`config.mk`:
```
export PLATFORM = ihp-sg13g2
export DESIGN_NAME = mccoy_prog_feeder_flat
export DESIGN_NICKNAME = d
export VERILOG_FILES = /design/src/rtl/mccoy_feeder_pkg.sv /design/src/rtl/mccoy_prog_feeder_if.sv /design/src/rtl/mccoy_prog_mem.sv /design/src/rtl/mccoy_prog_feeder.sv /design/src/flat_wrapper.sv
export SDC_FILE = /design/constraint.sdc
export NUM_CORES = 1
export LEC_CHECK = 0
export ABC_AREA = 1
export BUFFER_PORTS_ARGS = -buffer_cell sg13g2_buf_2
export CORE_MARGIN = 20
export CORE_UTILIZATION = 40
export CTS_BUF_LIST = sg13g2_buf_4 sg13g2_buf_8
export DETAILED_ROUTE_END_ITERATION = 10
export PLACE_DENSITY = 0.56
export SYNTH_ARGS = -nofsm -noshare
export SYNTH_HDL_FRONTEND = slang
export SYNTH_SLANG_ARGS = --single-unit
```
`constraint.sdc`:
```
create_clock -name clk -period 3.5 [get_ports clk]
set_input_delay 0.7 -clock clk [delete_from_list [all_inputs] [get_ports clk]]
set_output_delay 0.7 -clock clk [all_outputs]
set_load 0.03 [all_outputs]
```
`src/rtl/mccoy_feeder_pkg.sv`:
```
// Shared types and defaults for the McCoy program feeder.
// Optional checksum output is enabled by defining MCCOY_FEEDER_CSUM_EN.
package mccoy_feeder_pkg;
  localparam int PC_W = 6;
  localparam int IW   = 6;
  localparam logic [IW-1:0] FILL_WORD = '0;

  typedef enum logic [2:0] {
    S_IDLE,
    S_LOAD,
    S_PRIME,
    S_RUN,
    S_HALT
  } state_e;
endpackage

```
`src/rtl/mccoy_prog_feeder_if.sv`:
```
// Load stream, run control and core-facing signals of the program feeder.
// csum is present only when MCCOY_FEEDER_CSUM_EN is defined.
interface mccoy_prog_feeder_if #(
  parameter int IW = mccoy_feeder_pkg::IW,
  parameter int CW = 16
);
  logic                                 load_start;
  logic                                 load_valid;
  logic                                 load_last;
  logic [IW-1:0]                        load_data;
  logic                                 load_ready;
  logic                                 run_en;
  logic [mccoy_feeder_pkg::PC_W-1:0]    pc_in;
  logic [IW-1:0]                        instr_out;
  logic                                 core_reset;
  logic                                 halted;
  logic [CW-1:0]                        cycle_count;
`ifdef MCCOY_FEEDER_CSUM_EN
  logic [IW-1:0]                        csum;
`endif

  modport slave (
    input  load_start, load_valid, load_last, load_data, run_en, pc_in,
    output load_ready, instr_out, core_reset, halted, cycle_count
`ifdef MCCOY_FEEDER_CSUM_EN
    , output csum
`endif
  );

  modport master (
    output load_start, load_valid, load_last, load_data, run_en, pc_in,
    input  load_ready, instr_out, core_reset, halted, cycle_count
`ifdef MCCOY_FEEDER_CSUM_EN
    , input csum
`endif
  );
endinterface

```
`src/rtl/mccoy_prog_mem.sv`:
```
// Program store: synchronous write, asynchronous read, contents survive reset.
module mccoy_prog_mem #(
  parameter int DEPTH = 64,
  parameter int IW    = 6,
  localparam int AW   = $clog2(DEPTH)
) (
  input  logic          clk,
  input  logic          we_i,
  input  logic [AW-1:0] waddr_i,
  input  logic [IW-1:0] wdata_i,
  input  logic [AW-1:0] raddr_i,
  output logic [IW-1:0] rdata_o
);
  logic [IW-1:0] mem_q [DEPTH];

  always_ff @(posedge clk) begin
    if (we_i) mem_q[waddr_i] <= wdata_i;
  end

  assign rdata_o = mem_q[raddr_i];
endmodule

```
`src/rtl/mccoy_prog_feeder.sv`:
```
// Loads a program, holds the McCoy core in reset until a run, serves instr by PC,
// and detects the self-loop halt. Optional checksum: MCCOY_FEEDER_CSUM_EN.
module mccoy_prog_feeder
  import mccoy_feeder_pkg::*;
#(
  parameter int              DEPTH       = 64,
  parameter int              IW          = mccoy_feeder_pkg::IW,
  parameter logic [IW-1:0]   FILL_WORD   = mccoy_feeder_pkg::FILL_WORD,
  parameter int              HALT_REPEAT = 4,
  parameter int              CW          = 16
) (
  input  logic             clk,
  input  logic             reset,
  mccoy_prog_feeder_if.slave bus
);
  localparam int AW = $clog2(DEPTH);

  state_e            state_q, state_d;
  logic [PC_W-1:0]   wr_ptr_q, wr_ptr_d;
  logic [PC_W:0]     len_q, len_d;
  logic              loaded_q, loaded_d;
  logic              halted_q, halted_d;
  logic [CW-1:0]     cyc_q, cyc_d;
  logic [3:0]        rep_q, rep_d;
  logic [PC_W-1:0]   pc_prev_q, pc_prev_d;
  logic              prev_vld_q, prev_vld_d;
`ifdef MCCOY_FEEDER_CSUM_EN
  logic [IW-1:0]     csum_q, csum_d;
`endif

  logic          accept, running, pc_hit;
  logic [IW-1:0] rdata;

  assign accept  = (state_q == S_LOAD) && bus.load_valid;
  assign running = (state_q == S_RUN) || (state_q == S_HALT);
  assign pc_hit  = {1'b0, bus.pc_in} < len_q;

  mccoy_prog_mem #(.DEPTH(DEPTH), .IW(IW)) u_mem (
    .clk     (clk),
    .we_i    (accept),
    .waddr_i (wr_ptr_q[AW-1:0]),
    .wdata_i (bus.load_data),
    .raddr_i (bus.pc_in[AW-1:0]),
    .rdata_o (rdata)
  );

  always_comb begin
    state_d    = state_q;
    wr_ptr_d   = wr_ptr_q;
    len_d      = len_q;
    loaded_d   = loaded_q;
    halted_d   = halted_q;
    cyc_d      = cyc_q;
    rep_d      = rep_q;
    pc_prev_d  = pc_prev_q;
    prev_vld_d = prev_vld_q;
`ifdef MCCOY_FEEDER_CSUM_EN
    csum_d     = csum_q;
`endif
    case (state_q)
      S_IDLE: begin
        if (bus.load_start) begin
          state_d  = S_LOAD;
          wr_ptr_d = '0;
          loaded_d = 1'b0;
`ifdef MCCOY_FEEDER_CSUM_EN
          csum_d   = '0;
`endif
        end else if (loaded_q && bus.run_en) begin
          state_d = S_PRIME;
        end
      end
      S_LOAD: begin
        if (accept) begin
          wr_ptr_d = wr_ptr_q + 6'd1;
`ifdef MCCOY_FEEDER_CSUM_EN
          csum_d   = csum_q ^ bus.load_data;
`endif
          // Last slot closes the load even without load_last, so extra words are refused.
          if (bus.load_last || ({1'b0, wr_ptr_q} == 7'(DEPTH - 1))) begin
            len_d    = {1'b0, wr_ptr_q} + 7'd1;
            loaded_d = 1'b1;
            state_d  = S_IDLE;
          end
        end
      end
      S_PRIME: begin
        cyc_d      = '0;
        halted_d   = 1'b0;
        rep_d      = '0;
        prev_vld_d = 1'b0;
        state_d    = S_RUN;
      end
      S_RUN: begin
        if (cyc_q != '1) cyc_d = cyc_q + CW'(1);
        pc_prev_d  = bus.pc_in;
        prev_vld_d = 1'b1;
        rep_d      = (prev_vld_q && (bus.pc_in == pc_prev_q)) ? rep_q + 4'd1 : 4'd0;
        if (!bus.run_en) begin
          state_d = S_IDLE;
        end else if (rep_d == 4'(HALT_REPEAT - 1)) begin
          state_d  = S_HALT;
          halted_d = 1'b1;
        end
      end
      S_HALT: begin
        if (!bus.run_en) state_d = S_IDLE;
      end
      default: state_d = S_IDLE;
    endcase
  end

  always_ff @(posedge clk or negedge reset) begin
    if (!reset) begin
      state_q    <= S_IDLE;
      wr_ptr_q   <= '0;
      len_q      <= '0;
      loaded_q   <= 1'b0;
      halted_q   <= 1'b0;
      cyc_q      <= '0;
      rep_q      <= '0;
      pc_prev_q  <= '0;
      prev_vld_q <= 1'b0;
`ifdef MCCOY_FEEDER_CSUM_EN
      csum_q     <= '0;
`endif
    end else begin
      state_q    <= state_d;
      wr_ptr_q   <= wr_ptr_d;
      len_q      <= len_d;
      loaded_q   <= loaded_d;
      halted_q   <= halted_d;
      cyc_q      <= cyc_d;
      rep_q      <= rep_d;
      pc_prev_q  <= pc_prev_d;
      prev_vld_q <= prev_vld_d;
`ifdef MCCOY_FEEDER_CSUM_EN
      csum_q     <= csum_d;
`endif
    end
  end

  assign bus.load_ready  = (state_q == S_LOAD);
  assign bus.core_reset  = !running;
  assign bus.instr_out   = (running && pc_hit) ? rdata : FILL_WORD;
  assign bus.halted      = halted_q;
  assign bus.cycle_count = cyc_q;
`ifdef MCCOY_FEEDER_CSUM_EN
  assign bus.csum        = csum_q;
`endif
endmodule

```
`src/flat_wrapper.sv`:
```
// flat-port wrapper written by rule: the top's interface ports become plain ports
module mccoy_prog_feeder_flat import mccoy_feeder_pkg::*;
#(
  parameter int              DEPTH       = 64,
  parameter int              IW          = mccoy_feeder_pkg::IW,
  parameter logic [IW-1:0]   FILL_WORD   = mccoy_feeder_pkg::FILL_WORD,
  parameter int              HALT_REPEAT = 4,
  parameter int              CW          = 16
)
  (clk, reset, bus_load_start, bus_load_valid, bus_load_last, bus_load_data, bus_run_en, bus_pc_in, bus_load_ready, bus_instr_out, bus_core_reset, bus_halted, bus_cycle_count);
  mccoy_prog_feeder_if #(.IW(IW), .CW(CW)) bus_i ();
  input  logic clk;
  input  logic reset;
  input wire logic [$bits(bus_i.load_start)-1:0] bus_load_start;
  input wire logic [$bits(bus_i.load_valid)-1:0] bus_load_valid;
  input wire logic [$bits(bus_i.load_last)-1:0] bus_load_last;
  input wire logic [$bits(bus_i.load_data)-1:0] bus_load_data;
  input wire logic [$bits(bus_i.run_en)-1:0] bus_run_en;
  input wire logic [$bits(bus_i.pc_in)-1:0] bus_pc_in;
  output wire logic [$bits(bus_i.load_ready)-1:0] bus_load_ready;
  output wire logic [$bits(bus_i.instr_out)-1:0] bus_instr_out;
  output wire logic [$bits(bus_i.core_reset)-1:0] bus_core_reset;
  output wire logic [$bits(bus_i.halted)-1:0] bus_halted;
  output wire logic [$bits(bus_i.cycle_count)-1:0] bus_cycle_count;
  assign bus_i.load_start = bus_load_start;
  assign bus_i.load_valid = bus_load_valid;
  assign bus_i.load_last = bus_load_last;
  assign bus_i.load_data = bus_load_data;
  assign bus_i.run_en = bus_run_en;
  assign bus_i.pc_in = bus_pc_in;
  assign bus_load_ready = bus_i.load_ready;
  assign bus_instr_out = bus_i.instr_out;
  assign bus_core_reset = bus_i.core_reset;
  assign bus_halted = bus_i.halted;
  assign bus_cycle_count = bus_i.cycle_count;
  mccoy_prog_feeder #(.DEPTH(DEPTH), .IW(IW), .FILL_WORD(FILL_WORD), .HALT_REPEAT(HALT_REPEAT), .CW(CW)) u_core (.clk(clk), .reset(reset), .bus(bus_i));
endmodule
```
; Yosys cells after proc, flatten, opt, wreduce, memory -nomap -nowiden
; Memory sizes are Yosys's and may differ from the RTL's.
; Cells that the tools add are included.
[totals]
reg_bits = 45
ram_bits = 384
inputBits = 18
out_inout_bits = 25
word_cells = 74
n_memories = 1
[classes]
n_addsub = 4
n_lt_le_gt_ge = 1
n_eq_ne = 17
mux = 26
reduce_logical = 16
[mem_list]
columns = name, words, width, read_ports, rd_ports_with_merged_regs, wr, line_no
row1 = u_core.u_mem.mem_q, 64, 6, 1, 0, 1, mccoy_prog_mem.sv:14  ; logic [IW-1:0] mem_q [DEPTH];
[op_table]
columns = cell, n
row1 = case mux 16 bit (2 select lines), 1
row2 = two-way mux 3 bit, 7
row3 = two-way mux 6 bit, 3
row4 = adder 16 x 1 -> 16 bit (second input constant), 1
row5 = two-way mux 16 bit, 1
row6 = inequality test 16 bit (second input constant), 1
row7 = case mux 3 bit (5 select lines), 1
row8 = case mux 6 bit (2 select lines), 1
row9 = inequality test 2 bit (second input constant), 5
row10 = AND reduction 3 bit, 3
row11 = case mux 4 bit (2 select lines), 1
row12 = adder 6 x 1 -> 7 bit (second input constant), 1
row13 = less-than comparator 6 x 7 -> 1 bit, 1
row14 = two-way mux 1 bit, 7
row15 = adder 6 x 1 -> 6 bit (second input constant), 1
row16 = == test 3 x 2 -> 1 bit (second input constant), 2
row17 = == test 6 bit, 1
row18 = == test 6 bit (second input constant), 1
row19 = case mux 1 bit (2 select lines), 3
row20 = AND reduction 5 bit, 1
row21 = adder 4 x 1 -> 4 bit (second input constant), 1
row22 = == test 4 x 2 -> 1 bit (second input constant), 1
row23 = logical AND 1 bit, 4
row24 = two-way mux 4 bit, 1
row25 = other kinds (11), 14

; Longest topological paths before layout
; Gate-level depths: netlist of run 1.
[depth]
depth_word = 7
ltp_mapped = 14
mapped_depth_nobuf = 11

; Modules after synthesis
; A second synthesis of run 1 with hierarchy kept.
[hier_totals]
cells_unflattened = 2617
hier_area_um2 = 42159.2
[by_module_without_submodules]
columns = mod, instances, cells_per_inst, area_per_inst_um2
row1 = mccoy_prog_mem, 1, 2323, 37901.0
row2 = mccoy_prog_feeder, 1, 294, 4258.2

; Worst setup path before layout of run 1
; No wires, ideal clock.
[synth_path]
kind = input -> output
from = input bus_pc_in[2]
to = output bus_instr_out[4]
arrival_ps = 1805
t_required_ps = 2800
setup_slack_ps = 995
cell_stages = 10
cell_sequence = buf_4 -> buf_2 -> buf_2 -> buf_1 -> a21oi_1 -> o21ai_1 -> a22oi_1 -> o21ai_1 -> a21oi_1 -> nor2_1
[synth_between]
elab_chain_len = 3
elab_cells_between_ends = 4
cone_classes = order compare: 1 / mux: 1 / reduce/logical: 1 / memory: 1
[synth_rtl]
columns = element, line_no
row1 = start: declaration, flat_wrapper.sv:19  ; input wire logic [$bits(bus_i.pc_in)-1:0] bus_pc_in;
row2 = "parallel branches: the longest is 2 deep, another holds memory (64 x 6 bit)", n/a
row3 = two-way mux 6 bit *, mccoy_prog_feeder.sv:145  ; assign bus.instr_out = (running && pc_hit) ? rdata : FILL_WORD;
row4 = end: declaration, flat_wrapper.sv:21  ; output wire logic [$bits(bus_i.instr_out)-1:0] bus_instr_out;
; Every way passes the cells marked *.

; Worst setup path after layout of run 1
[layout_path]
from = input bus_pc_in[2]
to = output bus_instr_out[2]
; Same word-level chain as after synthesis.

==> results of run 1 <==
-- cells in the mapped netlist --
cell type / instances
a21oi_1: 168
mux2_1: 36
nor2_1: 42
nor4_1: 4
xnor2_1: 5
buf_16: 1
a22oi_1: 41
buf_8: 2
nand3_1: 105
buf_2: 65
nand2b_1: 66
nand2_2: 70
and3_1: 4
nor3_1: 17
o21ai_1: 527
a221oi_1: 5
inv_4: 1
inv_1: 156
a21o_1: 7
dfrbpq_1: 429
and2_1: 9
nor3_2: 4
nor2b_1: 11
buf_1: 92
nand2_1: 531
nand4_1: 4
inv_2: 3
buf_4: 63
nor2_2: 2
tiehi: 1
-- layer usage --
metal / wire, um / share of wire
Metal3: 39800 / 0.48
Metal4: 1720 / 0.021
Metal2: 40800 / 0.49
Metal5: 101 / 0.0012
-- critical path, stage by stage --
cell and delay, ns:
buf_2 0.12, inv_1 0.09, buf_8 0.11, buf_1 0.16, buf_1 0.20, buf_1 0.22, buf_1 0.15, o21ai_1 0.10
o21ai_1 0.07, nand2_1 0.10, nand3_1 0.05, nand3_1 0.08, nand3_1 0.06, and3_1 0.17, buf_2 0.14
-- layout by cell type, fill, tap and decap left out, drive strengths merged --
master | Yosys | layout
nand2 | 601 | 601
o21ai | 527 | 527
dfrbpq | 429 | 429
tiehi | 1 | 384
buf | 223 | 383
a21oi | 168 | 168
inv | 160 | 162
nand3 | 105 | 105
nand2b | 66 | 66
nor2 | 44 | 44
a22oi | 41 | 41
mux2 | 36 | 36
nor3 | 21 | 21
nor2b | 11 | 11
and2 | 9 | 9
a21o | 7 | 7
a221oi | 5 | 5
xnor2 | 5 | 5
and3 | 4 | 4
nand4 | 4 | 4
nor4 | 4 | 4
-- cells by family after synthesis --
kind of cell	after synthesis	synth area share
AO/OA/AOI/OAI	748	0.178
other	1	0.000187
flip-flops	429	0.541
XOR/XNOR	5	0.00187
buffers and inverters	383	0.0810
AND/OR/NAND/NOR	869	0.181
multiplexers	36	0.0168
-- where the power goes --
part           total [mW]  switching, mW  internal, mW
combinational        1.07          0.711         0.358
clock                2.61           1.23          1.37
sequential           7.47          0.178          7.29
total                11.1           2.12          9.01
-- final cells by class --
cell class,count,area share
flip-flops and latches,429,0.485
multi-input cells,1658,0.338
tie cells,384,0.0643
repair buffers,318,0.0566
clock buffers,65,0.0354
inverters,160,0.0203
clock inverters,2,0.000293
-- worst max-delay path by stage --
stage	endpoint
floorplan	bus_instr_out[4]
global placement	bus_instr_out[1]
detailed placement	bus_instr_out[1]
CTS	bus_instr_out[1]
global route	bus_instr_out[2]
finish	bus_instr_out[2]
-- registers in the layout, summed over array words and instances, names as in the netlist --
name / count
u_core.bus.halted: 1
u_core.rep_q: 4
u_core.state_q: 3
u_core.len_q: 7
u_core.prev_vld_q: 1
u_core.loaded_q: 1
u_core.bus.cycle_count: 16
u_core.u_mem.mem_q: 384
u_core.pc_prev_q: 6
u_core.wr_ptr_q: 6
-- through the flow --
step | setup slack (ns) | util | total power, mW | std cells | hold slack, ns
2_1_floorplan | 0.995 | - | 8.28 | 2854 | 0.265
3_3_place_gp | 0.260 | 0.439 | 8.56 | 2949 | 0.275
3_5_place_dp | 0.260 | 0.439 | 8.59 | 2949 | 0.280
4_1_cts | 0.253 | 0.455 | 11.2 | 3016 | 0.290
5_1_grt | 0.102 | 0.455 | 11.5 | 3016 | 0.299
6_report | 0.284 | 0.455 | 11.1 | 3016 | 0.288
==> flow_metrics.env, run 1 <==
export IMPL_postPlaceCellArea_mm2=0.0418
export IMPL_r2r_setup_slack_ns=1.49
export IMPL_clock_latency_ns=0.33
export IMPL_r2r_start="u_core.state_q[0]"
export IMPL_clock_fmax_mhz=311
export IMPL_grt_busiest_layer="Metal2"
export IMPL_cts_tree="built"
export IMPL_netlist_top_cell_by_area="dfrbpq_1"
export IMPL_n_fill_cell=5881
export IMPL_num_antenna_cells=0
export IMPL_timing_rr_end="u_core.u_mem.mem_q[22][1]"
export IMPL_numCtsBuffers=63
export IMPL_cts_root_buffer="buf_8"
export IMPL_ff_latch_area_mm2=0.0210
export IMPL_ys_seq_area_frac=0.541
export IMPL_p_leak_nw=3380
export IMPL_drt_wl_total_mm=82.4
export IMPL_min_delay_start="u_core.u_mem.mem_q[19][5]"
export IMPL_die_area_mm2=0.124
export IMPL_period_minus_slack_ns=3.22
export IMPL_ys_seq_elements=429
export IMPL_drive_gt1_frac=0.0693
export IMPL_setup_tns_ns=0
export IMPL_cts_reportedPaths_clkPinSlew_ns=0.03
export IMPL_grt_pass1_vias=18100
export IMPL_vias=17700
export IMPL_yosysTopAreaCellShare=0.541
export IMPL_final_nets=3032
export IMPL_metal4_usage=0.000513
export IMPL_multi_input_area_mm2=0.0147
export IMPL_syn_cell_area_mm2=0.0388
export IMPL_route_detailed_drc=0
export IMPL_final_hold_viol_count=0
export IMPL_vdd_drop_max_mv=11.1
export IMPL_drt_pass1_iterations=5
export IMPL_drv_slew=0
export IMPL_antenna_found_initial=0
export IMPL_die_h_um=352
export IMPL_grt_pass1_wl_mm=125
export IMPL_coreArea_mm2=0.0952
export IMPL_grtUsagemetal3=0.152
export IMPL_drt_iter0_drc=772
export IMPL_cp_max_fo=8
export IMPL_metal2_usage=0.196
export IMPL_gr_total_overflow=0
export IMPL_worst_pin_slew_ns=0.908
export IMPL_synthTopCellsByArea="dfrbpq_1 (54%), o21ai_1 (12%), nand2_1 (9.9%), a21oi_1 (3.9%), nand3_1 (2.5%)"
export IMPL_drv_fanout=0
export IMPL_finalCritPeriodShare=0.919
export IMPL_slew_headroom=0.638
export IMPL_die_w_um=352
export IMPL_synthToLayoutAreaGrowth_pct=11.6
export IMPL_maxCapViolCount=0
export IMPL_hold_buffers=0
export IMPL_port_buffer_count=42
export IMPL_start_kind="input port"
export IMPL_worst_setup_path_end_kind="output pin"
export IMPL_holdPathStages=2
export IMPL_status="finished clean"
export IMPL_place_hpwl_mm=63.2
export IMPL_rsz0062_at_grt="false"
export IMPL_p_per_area_mw_per_mm2=257
export IMPL_worstHoldPathType="reg -> reg"
export IMPL_min_to="u_core.u_mem.mem_q[19][5]"
export IMPL_postCtsSetupRepairBufs=0
export IMPL_ctsResizeCount=0
export IMPL_start_util=0.408
export IMPL_finClkSkew_ns=0.0194
export IMPL_grt_use_total=0.0863
export IMPL_crit_type="in -> out"
export IMPL_avgSynthCellArea_um2=15.7
export IMPL_cp_required_ns=2.80
export IMPL_synth_cell_types=30
export IMPL_setup_viol=0
export IMPL_num_io_pins=43
export IMPL_gp_congestion=0.469
export IMPL_htree_num_levels=3
export IMPL_wl_per_cell_um=27.3
export IMPL_rows=81
export IMPL_timing_reg2reg_worst_path_depth=10
export IMPL_cts_sinks=429
export IMPL_timing_critical_path_arrival_ns=2.52
export IMPL_cts_buffer_depth=3
export IMPL_syn_inst=2471
export IMPL_fin_area_mm2=0.0434
export IMPL_worstSetupStartpoint="bus_pc_in[2]"
export IMPL_vias_per_cell=5.86
export IMPL_grt_max_degree=9
export IMPL_n_tap_cell=0
export IMPL_yosysWarnings=1
export IMPL_ant_nets=0
Note: power is estimated with default switching activity, not from simulation.
==> inputs of run 2 (changes only) <==
clock period = 3.6 ns   (was 3.5 ns; I/O delays follow)
==> run 2 against run 1 <==
Clock power is 2% lower. Die area unchanged. Clock-buffer cell count is 1 higher. Non-clock buffer count fell by 1. Global-route usage increased by 0.089 points. First-iteration DRC count increased by 27%. Critical endpoint is now bus_instr_out[5].
==> flow_metrics.env, run 2 (synthesis gave the netlist of run 1 again) <==
export IMPL_status="finished clean"
export IMPL_setup_viol=0
export IMPL_die_w_um=352
export IMPL_cts_root_buffer="buf_8"
export IMPL_largest_reg_flops=384
export IMPL_drv_fanout=0
export IMPL_gr_total_overflow=0
export IMPL_clock_fmax_mhz=305
export IMPL_slew_headroom=0.620
export IMPL_finalCritPeriodShare=0.911
export IMPL_rows=81
export IMPL_vias=17800
export IMPL_start_kind="input port"
export IMPL_vdd_drop_max_mv=5.67
export IMPL_antenna_found_initial=0
export IMPL_htree_num_levels=3
export IMPL_final_cell_mix="nand2_1 (531), o21ai_1 (527), dfrbpq_1 (429)"
export IMPL_grt_max_degree=9
export IMPL_cp_top_family="buffers and inverters"
export IMPL_cpMaxStageDelayCell="buf_1"
export IMPL_slowest_delay_ns=0.19
export IMPL_timing_critical_path_arrival_ns=2.56
export IMPL_crit_type="in -> out"
export IMPL_wl_per_cell_um=27.6
export IMPL_worstSetupStartpoint="bus_pc_in[2]"
export IMPL_whs_ns=0.288
export IMPL_grt_use_total=0.0872
export IMPL_crit_path_frequent_cell="buf_1"
export IMPL_period_minus_slack_ns=3.28
export IMPL_setup_tns_ns=0
export IMPL_vias_per_cell=5.90
export IMPL_cp_max_fo=8
export IMPL_place_inst=2948
export IMPL_top_register="u_core.u_mem.mem_q"
export IMPL_ctsResizeCount=0
export IMPL_grt_pass1_vias=18000
export IMPL_worstPathCellList="buf_2, buf_1, buf_1, buf_1, buf_1, a21oi_1, o21ai_1, nand3_1, a21oi_1, o21ai_1, nand2_1, and3_1, buf_2"
export IMPL_power_mw=10.8
export IMPL_grt_pass1_wl_mm=126
export IMPL_maxCapViolCount=0
export IMPL_clock_latency_ns=0.33
export IMPL_die_area_mm2=0.124
export IMPL_worst_pin_slew_ns=0.952
export IMPL_worst_setup_path_end_kind="output pin"
export IMPL_cts_reportedPaths_clkPinSlew_ns=0.03
export IMPL_gp_congestion=0.466
export IMPL_final_nets=3031
export IMPL_postCtsSetupRepairBufs=0
export IMPL_drt_pass1_iterations=5
export IMPL_critPathBufInv=6
export IMPL_num_antenna_cells=0
export IMPL_min_delay_start="u_core.u_mem.mem_q[35][0]"
export IMPL_place_hpwl_mm=64.0
export IMPL_drv_slew=0
export IMPL_num_io_pins=43
export IMPL_p_leak_nw=3400
export IMPL_ant_nets=0
export IMPL_die_h_um=352
export IMPL_cts_buffer_depth=3
export IMPL_synthToLayoutAreaGrowth_pct=11.5
export IMPL_utilization=0.455
export IMPL_drive_gt1_frac=0.0667
export IMPL_route_detailed_drc=0
export IMPL_cts_sinks=429
export IMPL_drt_iter0_drc=981
export IMPL_port_buffer_count=42
export IMPL_worstHoldPathType="reg -> reg"
export IMPL_r2r_start="u_core.state_q[0]"
export IMPL_finClkSkew_ns=0.0132
export IMPL_p_per_area_mw_per_mm2=250
export IMPL_coreArea_mm2=0.0952
export IMPL_rsz0062_at_grt="false"
export IMPL_hold_buffers=0
export IMPL_start_util=0.408
export IMPL_drt_wl_total_mm=83.1
export IMPL_cts_tree="built"
export IMPL_final_common_cell="nand2_1"
export IMPL_final_hold_viol_count=0
export IMPL_cp_required_ns=2.88
export IMPL_n_tap_cell=0
export IMPL_instances_no_fill=3014
export IMPL_numCtsBuffers=63
==> run 2: cell count changes in the layout (fill, tap and decap cells not counted) <==
cell	previous run	this run
buf_1	255	262
buf_2	59	53
buf_4	3	2
inv_2	4	3
inv_1	157	156
==> run 2: area by class of cell <==
type	count	area, um2
Clock buffer	66	1560
Tie cell	384	2790
Fill cell	5787	51900
Inverter	160	882
Multi-Input combinational cell	1658	14700
Sequential cell	429	21000
Timing Repair Buffer	317	2410
==> run 2: metrics by stage <==
stage                     setup slack (ns)  area, um2
after floorplan                       1.06      41600
after global placement               0.347      41800
after detailed placement             0.322      41800
after CTS                            0.318      43300
after global routing                 0.122      43300
final                                0.321      43300
==> run 2: per-layer routing <==
metal   vias to the layer above  global-route usage  wire [um]
Metal4                        6            0.000513       2390
Metal2                     8195               0.199      40400
Metal1                     9223                   -          -
Metal5                        -                   0         46
Metal3                      371               0.153      40300
==> run 2: report_power, final <==
group | internal, mW | switching [mW]
registers | 7.09 | 0.173
clock network | 1.35 | 1.20
logic | 0.346 | 0.693
total | 8.78 | 2.06
==> run 2: worst paths after layout <==
| path | slack [ns] | endpoint | cells past startpoint |
|---|---|---|---|
| max in group asynchronous | 2.17 | u_core.bus.cycle_count[10] | 4 |
| worst min-delay path | 0.29 | u_core.u_mem.mem_q[35][0] | 2 |
| min in group asynchronous | 0.59 | u_core.state_q[2] | 1 |
| worst max-delay path | 0.32 | bus_instr_out[5] | 13 |
| worst max register to register | 1.50 | u_core.u_mem.mem_q[46][1] | 10 |
| worst min register to register | 0.29 | u_core.u_mem.mem_q[35][0] | 2 |
==> run 2: worst register-to-register path, stage by stage, from the launching register on <==
cell      delay, ns
dfrbpq_1       0.25
inv_1          0.10
nor3_2         0.12
inv_1          0.05
nor2_1         0.18
inv_4          0.08
nor2_1         0.11
and2_1         0.48
nand2_2        0.27
buf_1          0.20
o21ai_1        0.11
